==> config.mk <==
export PLATFORM = ihp-sg13g2
export DESIGN_NAME = stage_wb_skid
export DESIGN_NICKNAME = d
export VERILOG_FILES = /design/src/rtl/stage_wb_skid.sv
export SDC_FILE = /design/constraint.sdc
export NUM_CORES = 1
export LEC_CHECK = 0
export ABC_AREA = 1
export BUFFER_PORTS_ARGS = -buffer_cell sg13g2_buf_1
export CORE_MARGIN = 22
export CORE_UTILIZATION = 35
export DETAILED_ROUTE_END_ITERATION = 10
export PLACE_DENSITY = 0.65
export SLEW_MARGIN = 20
export SYNTH_ARGS = -nofsm -noshare
export SYNTH_HDL_FRONTEND = slang
export SYNTH_SLANG_ARGS = --single-unit
==> constraint.sdc <==
create_clock -name clk -period 1.5 [get_ports clk]
set_input_delay 0.075 -clock clk [delete_from_list [all_inputs] [get_ports clk]]
set_output_delay 0.075 -clock clk [all_outputs]
set_load 0.05 [all_outputs]
==> src/rtl/stage_wb_skid.sv <==
// MEM->WB pipeline stage with valid/ready handshake, 2-entry skid buffer,
// synchronous flush and same-beat write-collision resolution across lanes.
module stage_wb_skid #(
    parameter int unsigned DATA_WIDTH = 32,
    parameter int unsigned REG_ADDR   = 3,
    parameter int unsigned LANES      = 2
) (
    input  logic                          clk,
    input  logic                          reset_n,
    input  logic                          flush,
    input  logic                          in_valid,
    output logic                          in_ready,
    input  logic [LANES-1:0]              in_wen,
    input  logic [LANES*REG_ADDR-1:0]     in_waddr,
    input  logic [LANES*DATA_WIDTH-1:0]   in_wdata,
    output logic                          out_valid,
    input  logic                          out_ready,
    output logic [LANES-1:0]              out_wen,
    output logic [LANES*REG_ADDR-1:0]     out_waddr,
    output logic [LANES*DATA_WIDTH-1:0]   out_wdata
);

    localparam int unsigned AW = LANES * REG_ADDR;
    localparam int unsigned DW = LANES * DATA_WIDTH;

    // Main entry (drives outputs) and skid entry
    logic             m_valid, s_valid;
    logic [LANES-1:0] m_wen,   s_wen;
    logic [AW-1:0]    m_waddr, s_waddr;
    logic [DW-1:0]    m_wdata, s_wdata;

    logic             m_valid_n, s_valid_n;
    logic [LANES-1:0] m_wen_n,   s_wen_n;
    logic [AW-1:0]    m_waddr_n, s_waddr_n;
    logic [DW-1:0]    m_wdata_n, s_wdata_n;

    logic             accept_c;
    logic             drain_c;
    logic [LANES-1:0] cap_wen_c;

    // Collision resolution: a lower lane loses its enable to any higher lane writing the same register
    always_comb begin
        cap_wen_c = in_wen;
        for (int unsigned i = 0; i < LANES; i++) begin
            for (int unsigned j = i + 1; j < LANES; j++) begin
                if (in_wen[i] && in_wen[j] &&
                    (in_waddr[i*REG_ADDR +: REG_ADDR] == in_waddr[j*REG_ADDR +: REG_ADDR])) begin
                    cap_wen_c[i] = 1'b0;
                end
            end
        end
    end

    assign accept_c = in_valid & ~s_valid;
    assign drain_c  = m_valid & out_ready;

    // Next-state for both entries; flush overrides every other transition
    always_comb begin
        m_valid_n = m_valid;
        m_wen_n   = m_wen;
        m_waddr_n = m_waddr;
        m_wdata_n = m_wdata;
        s_valid_n = s_valid;
        s_wen_n   = s_wen;
        s_waddr_n = s_waddr;
        s_wdata_n = s_wdata;

        if (flush) begin
            m_valid_n = 1'b0;
            s_valid_n = 1'b0;
        end else if (drain_c && s_valid) begin
            // Skid entry moves forward; upstream is stalled this cycle
            m_valid_n = 1'b1;
            m_wen_n   = s_wen;
            m_waddr_n = s_waddr;
            m_wdata_n = s_wdata;
            s_valid_n = 1'b0;
        end else if (drain_c || !m_valid) begin
            // Main entry is free or emptying: capture straight into it
            m_valid_n = accept_c;
            if (accept_c) begin
                m_wen_n   = cap_wen_c;
                m_waddr_n = in_waddr;
                m_wdata_n = in_wdata;
            end
        end else if (accept_c) begin
            // Main entry stalled: park the incoming beat in the skid entry
            s_valid_n = 1'b1;
            s_wen_n   = cap_wen_c;
            s_waddr_n = in_waddr;
            s_wdata_n = in_wdata;
        end
    end

    // Entry registers with defined zero reset values
    always_ff @(posedge clk or negedge reset_n) begin
        if (!reset_n) begin
            m_valid <= 1'b0;
            m_wen   <= '0;
            m_waddr <= '0;
            m_wdata <= '0;
            s_valid <= 1'b0;
            s_wen   <= '0;
            s_waddr <= '0;
            s_wdata <= '0;
        end else begin
            m_valid <= m_valid_n;
            m_wen   <= m_wen_n;
            m_waddr <= m_waddr_n;
            m_wdata <= m_wdata_n;
            s_valid <= s_valid_n;
            s_wen   <= s_wen_n;
            s_waddr <= s_waddr_n;
            s_wdata <= s_wdata_n;
        end
    end

    // Outputs are pure functions of the entry flops
    assign in_ready  = ~s_valid;
    assign out_valid = m_valid;
    assign out_wen   = m_wen & {LANES{m_valid}};
    assign out_waddr = m_waddr;
    assign out_wdata = m_wdata;

endmodule
==> ihp-sg13g2_excerpts/config.mk <==
# Some lines of ihp-sg13g2/config.mk
# The design's config.mk overrides what is set with ?=.
export DONT_USE_CELLS += \
sg13g2_lgcp_1 \
sg13g2_sighold \
sg13g2_slgcp_1 \
sg13g2_dfrbp_2
export MIN_ROUTING_LAYER    ?= Metal2
export MAX_ROUTING_LAYER    ?= Metal5
==> ihp-sg13g2_excerpts/tech.lef <==
# Some lines of ihp-sg13g2/lef/sg13g2_tech.lef
LAYER Metal1
  TYPE ROUTING ;
  DIRECTION HORIZONTAL ;
  PITCH 0.42 ;
  WIDTH 0.16 ;
END Metal1
LAYER Metal2
  TYPE ROUTING ;
  DIRECTION VERTICAL ;
  PITCH 0.48 ;
  WIDTH 0.20 ;
END Metal2
LAYER Metal3
  TYPE ROUTING ;
  DIRECTION HORIZONTAL ;
  PITCH 0.42 ;
  WIDTH 0.20 ;
END Metal3
LAYER Metal4
  TYPE ROUTING ;
  DIRECTION VERTICAL ;
  PITCH 0.48 ;
  WIDTH 0.20 ;
END Metal4
LAYER Metal5
  TYPE ROUTING ;
  DIRECTION HORIZONTAL ;
  PITCH 0.42 ;
  WIDTH 0.20 ;
END Metal5
# Some lines of ihp-sg13g2/lef/sg13g2_stdcell.lef
SITE CoreSite
  CLASS CORE ;
  SIZE 0.48 BY 3.78 ;
END CoreSite
==> ihp-sg13g2_excerpts/setRC.tcl <==
# Some lines of ihp-sg13g2/setRC.tcl
# Resistance in kohm and capacitance in pF, per um of wire. Final timing uses extracted values instead.
set_layer_rc -layer Metal2 -resistance 2.53519E-03 -capacitance 1.69121E-04
set_layer_rc -layer Metal3 -resistance 1.54329E-03 -capacitance 1.82832E-04
set_layer_rc -layer Metal4 -resistance 6.31424E-04 -capacitance 1.66454E-04
set_layer_rc -layer Metal5 -resistance 6.84051E-04 -capacitance 8.57431E-05
set_wire_rc -signal -resistance 2.07259E-03 -capacitance 1.73072E-04
set_wire_rc -clock -resistance 2.48603E-03 -capacitance 1.44812E-04
==> ihp-sg13g2_excerpts/cells.lib <==
/* Excerpt of the cell library that the flow read, with its values unchanged. Cells: for some kinds
   of gate, the type with the most total area after synthesis of run 1. It also covers part of the
   worst setup path after layout of run 1. Some of that path's arcs have their delay table, in full.
   Other cells, attributes and tables are omitted. */
/* ihp-sg13g2/lib/sg13g2_stdcell_typ_1p20V_25C.lib */
library (sg13g2_stdcell_typ_1p20V_25C) {
  delay_model : table_lookup;
  capacitive_load_unit (1,pf);
  leakage_power_unit : "1pW";
  time_unit : "1ns";
  voltage_unit : "1V";
  input_threshold_pct_fall : 50;
  input_threshold_pct_rise : 50;
  nom_temperature : 25;
  nom_voltage : 1.2;
  output_threshold_pct_fall : 50;
  output_threshold_pct_rise : 50;
  slew_lower_threshold_pct_fall : 20;
  slew_lower_threshold_pct_rise : 20;
  slew_upper_threshold_pct_fall : 80;
  slew_upper_threshold_pct_rise : 80;
  operating_conditions (sg13g2_stdcell_typ_1p20V_25C) {
    process : 1;
    temperature : 25;
    voltage : 1.2;
  }
  lu_table_template (TIMING_DELAY_7x7ds1) {
    variable_1 : input_net_transition;
    variable_2 : total_output_net_capacitance;
  }
  cell (sg13g2_dfrbpq_1) {
    area : 48.9888;
    cell_leakage_power : 510.516;
    pin (Q) {
      direction : "output";
      function : "IQ";
      max_capacitance : 0.3;
      timing () {
        related_pin : "CLK";
        timing_sense : non_unate;
        timing_type : rising_edge;
        cell_rise (TIMING_DELAY_7x7ds1) {
          index_1 ("0.0186, 0.0966, 0.174, 0.3294, 0.6408, 1.263, 2.5074");
          index_2 ("0.001, 0.0234, 0.039, 0.0648, 0.108, 0.18, 0.3");
          values ( \
            "0.156312, 0.221556, 0.264872, 0.336742, 0.456284, 0.655461, 0.98727", \
            "0.193883, 0.259702, 0.303134, 0.374646, 0.494267, 0.693571, 1.02603", \
            "0.219552, 0.28525, 0.328671, 0.400172, 0.519756, 0.718981, 1.05283", \
            "0.258003, 0.323679, 0.367198, 0.438686, 0.558207, 0.75734, 1.0894", \
            "0.313349, 0.378983, 0.422406, 0.494019, 0.613563, 0.812697, 1.14462", \
            "0.389671, 0.455303, 0.498808, 0.570266, 0.689911, 0.889149, 1.22102", \
            "0.492522, 0.55849, 0.601935, 0.673454, 0.793027, 0.992345, 1.32417" \
          );
        }
      }
    }
    pin (CLK) {
      direction : "input";
      capacitance : 0.00276968;
    }
    pin (D) {
      direction : "input";
      capacitance : 0.00141962;
    }
    pin (RESET_B) {
      direction : "input";
      capacitance : 0.00508666;
    }
    ff (IQ,IQN) {
      clear : "RESET_B'";
      clocked_on : "CLK";
      next_state : "D";
    }
  }
  cell (sg13g2_nand2_1) {
    area : 7.2576;
    cell_leakage_power : 81.2456;
    pin (Y) {
      direction : "output";
      function : "!(A*B)";
      max_capacitance : 0.3;
      timing () {
        related_pin : "A";
        timing_sense : negative_unate;
        timing_type : combinational;
        cell_rise (TIMING_DELAY_7x7ds1) {
          index_1 ("0.0186, 0.0966, 0.174, 0.3294, 0.6408, 1.263, 2.5074");
          index_2 ("0.001, 0.0234, 0.039, 0.0648, 0.108, 0.18, 0.3");
          values ( \
            "0.022718, 0.0868603, 0.130096, 0.20142, 0.320847, 0.520133, 0.85146", \
            "0.0437056, 0.129513, 0.174291, 0.246105, 0.365471, 0.565524, 0.89649", \
            "0.0541793, 0.163308, 0.213434, 0.287968, 0.407899, 0.606988, 0.938816", \
            "0.0673349, 0.215685, 0.278617, 0.36541, 0.493274, 0.695091, 1.0268", \
            "0.0822709, 0.29173, 0.37664, 0.49014, 0.644312, 0.865312, 1.20561", \
            "0.0964593, 0.388683, 0.511224, 0.665425, 0.871485, 1.1448, 1.53076", \
            "0.10454, 0.507495, 0.681373, 0.905076, 1.19194, 1.56387, 2.05647" \
          );
        }
      }
    }
    pin (A) {
      direction : "input";
      capacitance : 0.00288593;
    }
    pin (B) {
      direction : "input";
      capacitance : 0.00297812;
    }
  }
  cell (sg13g2_o21ai_1) {
    area : 9.072;
    cell_leakage_power : 126.64;
    pin (Y) {
      direction : "output";
      function : "!((A1+A2)*B1)";
      max_capacitance : 0.3;
      timing () {
        related_pin : "A2";
        timing_sense : negative_unate;
        timing_type : combinational;
        cell_rise (TIMING_DELAY_7x7ds1) {
          index_1 ("0.0186, 0.0966, 0.174, 0.3294, 0.6408, 1.263, 2.5074");
          index_2 ("0.001, 0.0234, 0.039, 0.0648, 0.108, 0.18, 0.3");
          values ( \
            "0.0584838, 0.216364, 0.323736, 0.501108, 0.797254, 1.29094, 2.11355", \
            "0.0878974, 0.251992, 0.359716, 0.537206, 0.834034, 1.32767, 2.1505", \
            "0.108542, 0.286795, 0.394957, 0.572486, 0.869307, 1.3633, 2.186", \
            "0.138326, 0.351492, 0.466028, 0.646014, 0.942668, 1.43697, 2.25916", \
            "0.182284, 0.454787, 0.590403, 0.787454, 1.09313, 1.58775, 2.4096", \
            "0.246029, 0.602823, 0.773941, 1.01491, 1.36082, 1.8818, 2.7062", \
            "0.341258, 0.812032, 1.03885, 1.34698, 1.78162, 2.39048, 3.28783" \
          );
        }
      }
    }
    pin (A1) {
      direction : "input";
      capacitance : 0.00337155;
    }
    pin (A2) {
      direction : "input";
      capacitance : 0.0033406;
    }
    pin (B1) {
      direction : "input";
      capacitance : 0.00320963;
    }
  }
}
-- Word-level counts from Yosys, hierarchy flattened
Cells that the tools add are included.
- equality and inequality tests: 2
- mux-type cells: 17
- bitwise operators: 7
- reduce and logical (&&, ||, !) cells: 12
- operators by type and width (operator ; count):
    $mux 64 ; 3
    $mux 6 ; 3
    $mux 1 ; 8
    $mux 2 ; 3
    $reduce_bool 3->1 ; 2
    $not 1->1 ; 4
    $reduce_and 4->1 ; 1
    $reduce_bool 2->1 ; 2
    $eq 3x3->1 ; 1
    $logic_and 1x1->1 ; 3
    $ne 3x3->1 const B ; 1
    $reduce_and 3->1 ; 1
    $and 1x1->1 ; 2
    $and 2x2->2 ; 1
    $reduce_and 2->1 ; 1
    $logic_not 1->1 ; 1
    $logic_or 1x1->1 ; 1
- register bits: 146
- bits of input ports: 77
- output and inout port bits: 74
- word-level logic and storage cells: 46

-- Logic depth before layout (Yosys ltp)
Gate-level depths: netlist of run 1.
- depth in word-level cells: 6
- depth in mapped cells: 9
- mapped depth without buffers: 7

-- Least setup slack after synthesis of run 1
OpenSTA, ideal clock, no wires.
- path type: flip-flop to flip-flop
- start: reg m_valid, in the netlist out_valid
- end: reg s_wdata[10]
- library setup time: 126 ps
- arrival: 949 ps
- data required time: 1374 ps
- setup slack: 425 ps
- stages on the path, launching flop included: 10
- path buffers: 3
- clock period less this slack: 1075 ps
- cell sequence: dfrbpq_1 inv_1 nor2_2 inv_1 nor2_2 nand2b_1 buf_4 buf_8 buf_8 o21ai_1
- word-level cells in the longest chain between the ends: 4
- elaborated cells between the ends (all ways): 7
- those cells by class: bitwise (3); reduce/logical (4)
- RTL lines (item ; line ; source):
    from (decl) ; 27 ; logic m_valid, s_valid;
    from (signal assigned) ; 107 ; m_valid <= m_valid_n;
    $and 1x1->1 / $logic_not 1->1 (equally long branches) ; 55, 78 ;
    $logic_or 1x1->1 / $logic_and 1x1->1 (equally long branches) ; 78, 71 ;
    $not 1->1 (no line) ; n/a ;
    $reduce_and 4->1 (no line) (*) ; n/a ;
    to (signal assigned) ; 114 ; s_wdata <= s_wdata_n;
    to (decl) ; 30 ; logic [DW-1:0] m_wdata, s_wdata;
Mark *: on every way between the ends. The rest lies on a longest branch, timed or not.
A chain may end at the register's enable or synchronous reset.

-- Worst setup path in the final report of run 1
- start: reg m_valid, in the netlist out_valid
- end: reg m_wdata[37], in the netlist out_wdata[37]
- word-level cells in the longest chain between the ends: 4
- elaborated cells between the ends (all ways): 8
- those cells by class: mux (1); bitwise (1); reduce/logical (6)
- RTL lines (item ; line ; source):
    $and 1x1->1 / $logic_not 1->1 (equally long branches) ; 55, 78 ;
    $logic_and 1x1->1 / $logic_or 1x1->1 (equally long branches) ; 71, 78 ;
    $reduce_bool 2->1 (no line) ; n/a ;
    $reduce_and 3->1 (no line) ; n/a ;
    to (signal assigned) ; 110 ; m_wdata <= m_wdata_n;
    to (decl) ; 30 ;
Several ways; a longest one is shown, not always the timed one.

-- Cells and area after synthesis of run 1, for the excerpt's cell types
- instances and area (cell type ; count ; area (µm²)):
    dfrbpq_1 ; 146 ; 7152.4
    o21ai_1 ; 214 ; 1941.4
    nand2_1 ; 224 ; 1625.7
    types not in the excerpt (12) ; 140 ; 1219.3
    total ; 724 ; 11938.8

-- Cell delays on the worst setup path of the routed design of run 1
With extracted wires. A load is pins plus wire; the timer also models wire resistance, so a delay can differ from the table's value at that load.
- path type: flip-flop to flip-flop
- clock arrival at the launching flip-flop: 0.3561 ns
- arcs (cell type ; timing arc ; transitions ; input wire delay (ns) ; input slew (ns) ; fanout ; load capacitance (pF) ; cell delay (ns)):
    dfrbpq_1 ; CLK to Q ; rise to rise ; 0.0000 ; 0.0242 ; 5 ; 0.0178 ; 0.2079
    nand3_1 ; B to Y ; rise to fall ; 0.0001 ; 0.0799 ; 2 ; 0.0093 ; 0.1265
    buf_2 ; A to X ; fall to fall ; 0.0000 ; 0.1014 ; 8 ; 0.0447 ; 0.1584
    buf_1 ; A to X ; fall to fall ; 0.0004 ; 0.0817 ; 7 ; 0.0297 ; 0.1495
    buf_1 ; A to X ; fall to fall ; 0.0004 ; 0.0980 ; 7 ; 0.0260 ; 0.1481
    buf_1 ; A to X ; fall to fall ; 0.0003 ; 0.0868 ; 8 ; 0.0307 ; 0.1539
    nand2_1 ; A to Y ; fall to rise ; 0.0005 ; 0.1011 ; 1 ; 0.0041 ; 0.0563
    o21ai_1 ; B1 to Y ; rise to fall ; 0.0000 ; 0.0426 ; 1 ; 0.0042 ; 0.0515
    o21ai_1 ; A2 to Y ; fall to rise ; 0.0000 ; 0.0486 ; 1 ; 0.0054 ; 0.1016
- arrival: 1.5117 ns
- data required time: 1.7409 ns
- setup slack: 0.2292 ns

==> metrics.txt, run 1 <==
status=finished with violations; violated checks=fanout limit; endpoints failing setup=0; Sw Share=21.6%; xor and xnor area share after synthesis=0.365%; Fin. Hold Viols=0; post-DP HPWL=18900 um; die area=52300 sq um; global placement routability congestion=0.518; mux share of post-synthesis cell area=0%; power share of the combinational group=12.8%; minimum clock period=1.27 ns; HP Start=out_ready; CTS H-tree depth=5; Synth-to-Final Area Change=34.4%; Synth Area per Inst=16.5 sq um; Tap Count=0; max-cap viol count=0; Longest Clk Path Bufs=3; share of cells above drive strength 1=6.52%; reg2reg start=out_valid$_DFFE_PN0P_; initial antenna violation count=0; Core ar.=33400 sq um; final wirelength=25300 um; pins over their fanout limit=1; Tcrit/Tclk final=84.7%; Critical Path Source=out_valid$_DFFE_PN0P_; Area contributors post-synth=dfrbpq_1, o21ai_1, nand2_1; Slew HR=88.9%; Fmax=787 MHz; sequential area share after synthesis=59.9%; Total GRT Usage=6.54%; DR vias=5777; grt ovf=0; number of port buffers=150; post-route ant nets=0; largest family of logic cells by synthesized area=compound AO/OA/AOI/OAI gates; worst min path class=input pin to flop; die width=229 um; Crit Path Max Fanout=8; P_sw=2.78 mW; worst skew pair latency=0.38 ns; RSZ-0062 raised after global routing=false; CTS tree=built; CP required=1.74 ns; clock power share=35.5%; Synthesized Nets=801; clock root cell=buf_8; Clk pin slew, worst setup/hold paths=0.03 ns; Seq pwr share=51.8%; cts bufs inserted=49; first-pass GRT wire length=39000 um; most used flip-flop cell after synthesis=dfrbpq_1; IO Count=151; Lkg Pwr=1210 nW; Compound-Gate Fraction of Synth Area=16.4%; DR vias/cell=5.38; maximum vdd drop=8430 uV; Residual DRC=0; pin count of the biggest net entering global routing=17; Vert. Die Dim=229 um; count of nets after finishing=1138; Design Area, Final=16000 sq um; Yosys top cell area share=59.9%; post-synthesis cell type count=15; starting DRC count in detailed routing=252; Crit Path Class=flop to flop; Initial Util=35.7%; largest area contributor in the synthesized netlist=dfrbpq_1; Synthesis Warnings=1; worst-case clock skew=0.0277 ns; Worst setup EP type=flop; CP startpoint kind=flop; CTS sink count=146; dpl cell area=13300 sq um; Cell Area, Synth=11900 sq um; vias in the first global route=5933; simple-gate share of the synthesized area=14.3%; FP Rows=48; Post-synth top cells=nand2_1, o21ai_1, dfrbpq_1, inv_1, buf_2; ant diodes=0; cell count after synthesis=724; Slew @ Worst Pin=0.278 ns; Internal=10.1 mW; Slew Limit Fails=0; Pre-antenna DRT Iters=4; setup TNS=0 ns; crit path DAT=1.51 ns; total power divided by cell area=803 nW/um^2; Avg WL per Cell=23.6 um; most used standard cell by instance count after synthesis=nand2_1; number of synthesized register bits=146
==> power groups by stage <==
| stage | logic [mW] | clock network [mW] | registers, mW |
|---|---|---|---|
| floorplan | 0.544 | 0 | 7.19 |
| global placement | 1.51 | 0 | 6.70 |
| detailed placement | 1.54 | 0 | 6.71 |
| CTS | 1.66 | 4.62 | 6.68 |
| global route | 1.81 | 4.84 | 6.74 |
| finish | 1.64 | 4.57 | 6.67 |
==> placed cells by master (no fill, tap or decap) <==
master	instances
buf_1	241
nand2_1	224
o21ai_1	214
dfrbpq_1	146
inv_1	91
dlygate4sd3_1	74
buf_8	34
buf_16	16
buf_2	12
buf_4	6
nor2_1	4
xor2_1	3
a21oi_1	2
nor2_2	2
nand2b_1	2
nand3_1	1
nor3_1	1
==> metal layers <==
metal / GRT usage (%) / vias up / routed length (um)
Metal5: 0 / - / 0
Metal4: 0.0425 / 0 / 458
Metal3: 10.5 / 72 / 11000
Metal2: 16.3 / 2570 / 13800
Metal1: - / 3135 / -
==> path summary, 6_finish.rpt <==
path,end,cells after the start,slack (ns)
worst max-delay path,out_wdata[37]$_DFFE_PN0P_,8,0.23
worst min-delay path,out_valid$_DFFE_PN0P_,5,0.04
worst max register to register,out_wdata[37]$_DFFE_PN0P_,8,0.23
worst min register to register,out_wdata[12]$_DFFE_PN0P_,2,0.28
max in group asynchronous,out_wdata[61]$_DFFE_PN0P_,5,0.76
min in group asynchronous,out_wdata[53]$_DFFE_PN0P_,1,0.08
==> critical path, cell delays in order (launching register included) <==
cell and delay, ns:
dfrbpq_1 0.21, nand3_1 0.13, buf_2 0.16, buf_1 0.15, buf_1 0.15, buf_1 0.15, nand2_1 0.06, o21ai_1 0.05
o21ai_1 0.10
==> registers in the layout, summed over array words and instances, names as in the netlist <==
signal     flops
m_wen          2
out_valid      1
out_waddr      6
out_wdata     64
s_valid        1
s_waddr        6
s_wdata       64
s_wen          2
==> what timing repair did <==
action	CTS	global route
hold buffers	74	0
resized for setup	0	0
endpoints found under the setup margin	0	0
hold endpoints to repair	136	0
setup buffers	0	0
==> layout make-up <==
cell class | instances | area (sq um)
Clock inverter | 14 | 76.2
Clock buffer | 49 | 1500
Multi-Input combinational cell | 453 | 3720
Sequential cell | 146 | 7150
Fill cell | 1924 | 17400
Inverter | 77 | 419
Timing Repair Buffer | 334 | 3180
==> kinds of logic after synthesis <==
family | after synthesis
AOI/OAI and AO/OA | 216
buffers and inverters | 125
DFF | 146
and+or+nand+nor | 234
xor gates and xnor gates | 3
==> per-stage QoR <==
step | utilization (%) | hold slack (ns) | power [mW] | setup WS (ns) | std cells
finish | 48.0 | 0.0364 | 12.9 | 0.229 | 1073
global route | 48.0 | 0.0467 | 13.4 | 0.0487 | 1073
CTS | 48.0 | 0.0234 | 13.0 | 0.202 | 1073
detailed placement | 39.6 | 0.251 | 8.25 | 0.200 | 936
global placement | 39.6 | 0.256 | 8.21 | 0.281 | 935
floorplan | - | 0.134 | 7.74 | 0.425 | 724
Note: power is estimated with default switching activity, not from simulation.
==> run 2, diff against run 1 <==
Settings changed: ABC_AREA 1 to 0.
Clock period 1.5 ns to 1.2 ns, I/O delays scaled along.
==> metrics.txt, run 2 <==
status=finished with violations; violated checks=fanout limit; cell count after synthesis=571; post-layout util=48.5%; starting DRC count in detailed routing=154; Worst setup EP type=flop; Cell Area, Synth=11900 sq um; first-pass GRT wire length=38600 um; FF-to-FF path depth=8; Fmax=883 MHz; Metal3 routed WL=11200 um; FP Rows=48; setup TNS=0 ns; die width=228 um; Residual DRC=0; Tap Count=0; CP Depth=8; CP Cell Sequence=mux2_1, nand3b_1, buf_2, buf_8, buf_1, buf_1, nand2_1, o21ai_1; Post-synth top cells=dfrbpq_1, o21ai_1, a21oi_1, and2_1, nand2_1; Synth Area per Inst=20.8 sq um; endpoints failing setup=0; pin count of the biggest net entering global routing=17; post-DP HPWL=18500 um; IO Count=151; Lkg Pwr=1210 nW; grt ovf=0; Longest Clk Path Bufs=3; final wirelength=24900 um; initial antenna violation count=0; max incr delay on CP=0.21 ns; Avg WL per Cell=26.9 um; Top delay family on crit path=buffers and inverters; cts bufs inserted=49; post-synthesis cell type count=22; share of cells above drive strength 1=11.1%; die area=52000 sq um; global placement routability congestion=0.524; Synthesis Warnings=1; worst-case clock skew=0.0167 ns; Synthesized Nets=648; CTS tree=built; Slew @ Worst Pin=0.254 ns; hold-critical path depth=3; DR vias=5122; count of nets after finishing=992; DR vias/cell=5.53; CTS sink count=146; Synth-to-Final Area Change=36.5%; post-route ant nets=0; Buf+Inv Stages, Crit Path=4; maximum vdd drop=9330 uV; CP max stage cell=dfrbpq_2; tightest hold margin=0.255 ns; CTS H-tree depth=5; sequential area share after synthesis=60.3%; largest area contributor in the synthesized netlist=dfrbpq_1; Fin. Hold Viols=0; Yosys top cell area share=60.3%; worst skew pair latency=0.38 ns; crit path DAT=1.38 ns; worst min path class=input pin to flop; most used flip-flop cell after synthesis=dfrbpq_1; clock root cell=buf_8; number of port buffers=150; CP required=1.45 ns; dpl cell area=13200 sq um; number of synthesized register bits=146; max-cap viol count=0; Core ar.=33400 sq um; ant diodes=0; Metal4 wire length=112 um; Slew Limit Fails=0; most common cell after layout, fill and taps aside=buf_1; dpl cells=779; most frequent CP cell=buf_1; Clk pin slew, worst setup/hold paths=0.03 ns; Design Area, Final=16200 sq um; Crit Path Max Fanout=7; Initial Util=35.5%; commonest cells after routing, fill and taps aside=buf_1, dfrbpq_1, dlygate4sd3_1; pins over their fanout limit=1; minimum clock period=1.13 ns; non-filler instance count after layout=927; vias in the first global route=5615; Slew HR=89.9%; Pre-antenna DRT Iters=4; Crit Path Class=flop to flop; wire length on Metal2=13600 um; Area contributors post-synth=dfrbpq_1, mux2_1, o21ai_1; Vert. Die Dim=228 um; Total GRT Usage=6.49%; total power divided by cell area=1000 nW/um^2; Tcrit/Tclk final=94.4%; CP startpoint kind=flop; most used standard cell by instance count after synthesis=dfrbpq_1
==> run 2: cell count changes in the layout (fill, tap and decap cells not counted), moves of 4 or more <==
cell and delta:
mux2_1 +72, and2_1 +73, o21ai_1 -140, nor2_1 -4, a21oi_1 +71, inv_1 -74
buf_8 +9, nand2_1 -151, buf_1 -34, buf_2 +20
==> run 2: worst min-delay path: stages <==
cell           delay [ns]
dlygate4sd3_1        0.35
buf_1                0.08
mux2_1               0.09
==> run 2: what timing repair did <==
action                                  in CTS  in global routing
pin swaps                                    1                  1
gates cloned                                 0                  0
gates resized for setup                      1                 15
setup buffers                                1                  7
hold buffers                                76                  1
endpoints found under the setup margin       2                 97
hold endpoints to repair                   148                  1
==> run 2: through the flow <==
step | power, mW | worst slack (ns)
final | 16.2 | 0.0675
after global routing | 16.8 | -0.0120
after CTS | 16.3 | 0.0131
after detailed placement | 10.4 | 0.0217
after global placement | 10.3 | 0.0435
after floorplan | 9.75 | 0.0700
==> run 2: path summary, 6_finish.rpt <==
path                                           start                        end  slack (ns)
setup / recovery                 s_valid$_DFFE_PN0P_  out_wdata[11]$_DFFE_PN0P_        0.07
hold / removal                           in_wdata[6]     s_wdata[6]$_DFFE_PN0P_        0.25
setup reg to reg                 s_valid$_DFFE_PN0P_  out_wdata[11]$_DFFE_PN0P_        0.07
hold reg to reg            out_wdata[15]$_DFFE_PN0P_  out_wdata[15]$_DFFE_PN0P_        0.28
max in group asynchronous                    reset_n  out_wdata[21]$_DFFE_PN0P_        0.43
min in group asynchronous                    reset_n    s_wdata[29]$_DFFE_PN0P_        0.37
==> run 2: logic make-up after synthesis <==
logic type	after synthesis	share of synthesized area [%]
AOI/OAI and AO/OA	149	11.5
xor gates and xnor gates	3	0.367
buffers and inverters	45	5.86
DFF	146	60.3
muxes	72	11.0
and+or+nand+nor	156	11.0
==> run 2: metal layers <==
metal	GRT usage (%)	vias to the layer above
Metal5	0	-
Metal4	0	2
Metal3	10.5	36
Metal2	16.0	2314
Metal1	-	2770
==> run 2: cell type report <==
class / instances / area [sq um]
clock inverter: 14 / 76.2
timing repair buffer: 335 / 3420
fill: 1882 / 17200
sequential: 146 / 7160
inverter: 3 / 16.3
clock buffer: 49 / 1500
multi-input combinational: 380 / 4010
==> run 2: power breakdown <==
| group | switching (mW) | internal [mW] |
|---|---|---|
| logic | 1.32 | 0.829 |
| registers | 0.346 | 8.03 |
| clock network | 1.74 | 3.98 |
==> run 3, diff against run 2 <==
Settings changed: REMOVE_ABC_BUFFERS set to 1.
==> metrics.txt, run 3 (synthesized netlist as in run 2, its figures left out) <==
post-layout util=48.9%; Crit Path Class=flop to flop; pins over their fanout limit=1; status=finished with violations; Slew Limit Fails=0; reg2reg start=s_valid$_DFFE_PN0P_; Tcrit/Tclk final=94.2%; total power divided by cell area=999 nW/um^2; initial antenna violation count=0; share of cells above drive strength 1=11.3%; grt ovf=0; CP required=1.44 ns; Lkg Pwr=1210 nW; first-pass GRT wire length=38900 um; starting DRC count in detailed routing=136; Avg WL per Cell=27.1 um; CTS sink count=146; Initial Util=35.5%; Pre-antenna DRT Iters=4; global placement routability congestion=0.541; hold-critical path depth=3; Layout fillers=1843; CP startpoint kind=flop; most common cell after layout, fill and taps aside=buf_1; die width=228 um; Slew @ Worst Pin=0.255 ns; PnR Total Power=16.3 mW; Storage cell area=7150 sq um; setup ws final=0.0696 ns; Clk pin slew, worst setup/hold paths=0.03 ns; commonest cells after routing, fill and taps aside=buf_1, dfrbpq_1, dlygate4sd3_1; r2r setup slk=0.07 ns; post-route ant nets=0; die area=52000 sq um; Post-Place Setup Slack=-0.0420 ns; area occupied by multi-input gates=4010 sq um; DR vias/cell=5.58; violated checks=fanout limit; minimum clock period=1.13 ns; post-DP HPWL=18500 um; endpoints failing setup=0; clock root cell=buf_8; Fin. Hold Viols=0; CTS tree=built; FP Rows=48; worst min path class=input pin to flop; DR vias=5138; Residual DRC=0; IO Count=151; non-filler instance count after layout=920; Core ar.=33400 sq um; RSZ-0062 raised after global routing=false; Hold EP=s_wdata[62]$_DFFE_PN0P_; Worst setup EP type=flop; Vert. Die Dim=228 um; crit path DAT=1.37 ns; count of nets after finishing=985; Crit Path Max Fanout=8; vias in the first global route=5688; pin count of the biggest net entering global routing=17; Slew HR=89.8%; HP Start=in_wdata[62]; Reg2Reg Capture Point=out_wdata[38]$_DFFE_PN0P_; CTS H-tree depth=5; Tap Count=0; maximum vdd drop=9790 uV; setup TNS=0 ns; number of port buffers=150; Total GRT Usage=6.55%; dpl cells=780; max-cap viol count=0; ant diodes=0; FF-to-FF path depth=7; cts bufs inserted=49; final wirelength=24900 um; Fmax=885 MHz; worst-case clock skew=0.0141 ns; worst skew pair latency=0.38 ns; Longest Clk Path Bufs=3; Synth-to-Final Area Change=37.5%
-- run 3: cell types whose count changed in the layout (fill, tap and decap cells not counted) --
cell / change
buf_1: -8
dfrbpq_1: +1
dfrbpq_2: -1
buf_8: +14
buf_2: -8
buf_4: -4
dlygate4sd3_1: -1
-- run 3: repair_timing --
item | in CTS | in global routing
pin swaps | 0 | 1
hold buffers | 76 | 0
setup buffers | 1 | 0
gates resized for setup | 0 | 3
hold endpoints to repair | 149 | 0
endpoints found under the setup margin | 5 | 7
-- run 3: stage by stage --
step	cell area, sq um	hold slack [ns]
3_3_place_gp	13500	0.244
3_5_place_dp	13500	0.248
6_report	16300	0.254
2_1_floorplan	11200	0.113
4_1_cts	16300	0.231
5_1_grt	16300	0.196
-- run 3: where the power goes --
group / switching (mW) / internal (mW)
Combinational: 1.32 / 0.849
Clock: 1.76 / 3.99
Sequential: 0.339 / 8.03
Total: 3.42 / 12.9
-- run 3: layout make-up --
type	instances	share of cell area [%]
Sequential cell	146	43.9
Multi-Input combinational cell	380	24.6
Clock inverter	14	0.467
Clock buffer	49	9.23
Timing Repair Buffer	328	21.7
Inverter	3	0.100
-- run 3: per-layer routing --
layer	track usage, %	vias up	wire length (um)
Metal5	0	-	0
Metal4	0	0	153
Metal3	11.3	38	12000
Metal2	15.3	2334	12800
Metal1	-	2766	-
-- run 3: how the worst max path moves through the flow --
| stage | from | slack (ns) | cells after the start | endpoint |
|---|---|---|---|---|
| floorplan | out_valid$_DFFE_PN0P_ | -2.61 | 3 | m_wen[1]$_DFFE_PN0P_ |
| global placement | s_valid$_DFFE_PN0P_ | 0.09 | 6 | out_wdata[28]$_DFFE_PN0P_ |
| detailed placement | s_valid$_DFFE_PN0P_ | -0.04 | 8 | out_wdata[19]$_DFFE_PN0P_ |
| CTS | s_valid$_DFFE_PN0P_ | 0.008 | 7 | out_wdata[37]$_DFFE_PN0P_ |
| global route | s_valid$_DFFE_PN0P_ | 0.01 | 7 | out_wdata[38]$_DFFE_PN0P_ |
| finish | s_valid$_DFFE_PN0P_ | 0.07 | 7 | out_wdata[38]$_DFFE_PN0P_ |
-- run 3: critical path: stages (launching register included) --
cell and delay [ns]:
dfrbpq_2 0.21, mux2_1 0.14, nand3b_1 0.13, buf_1 0.11, buf_8 0.09, buf_8 0.08
buf_2 0.11, o21ai_1 0.12
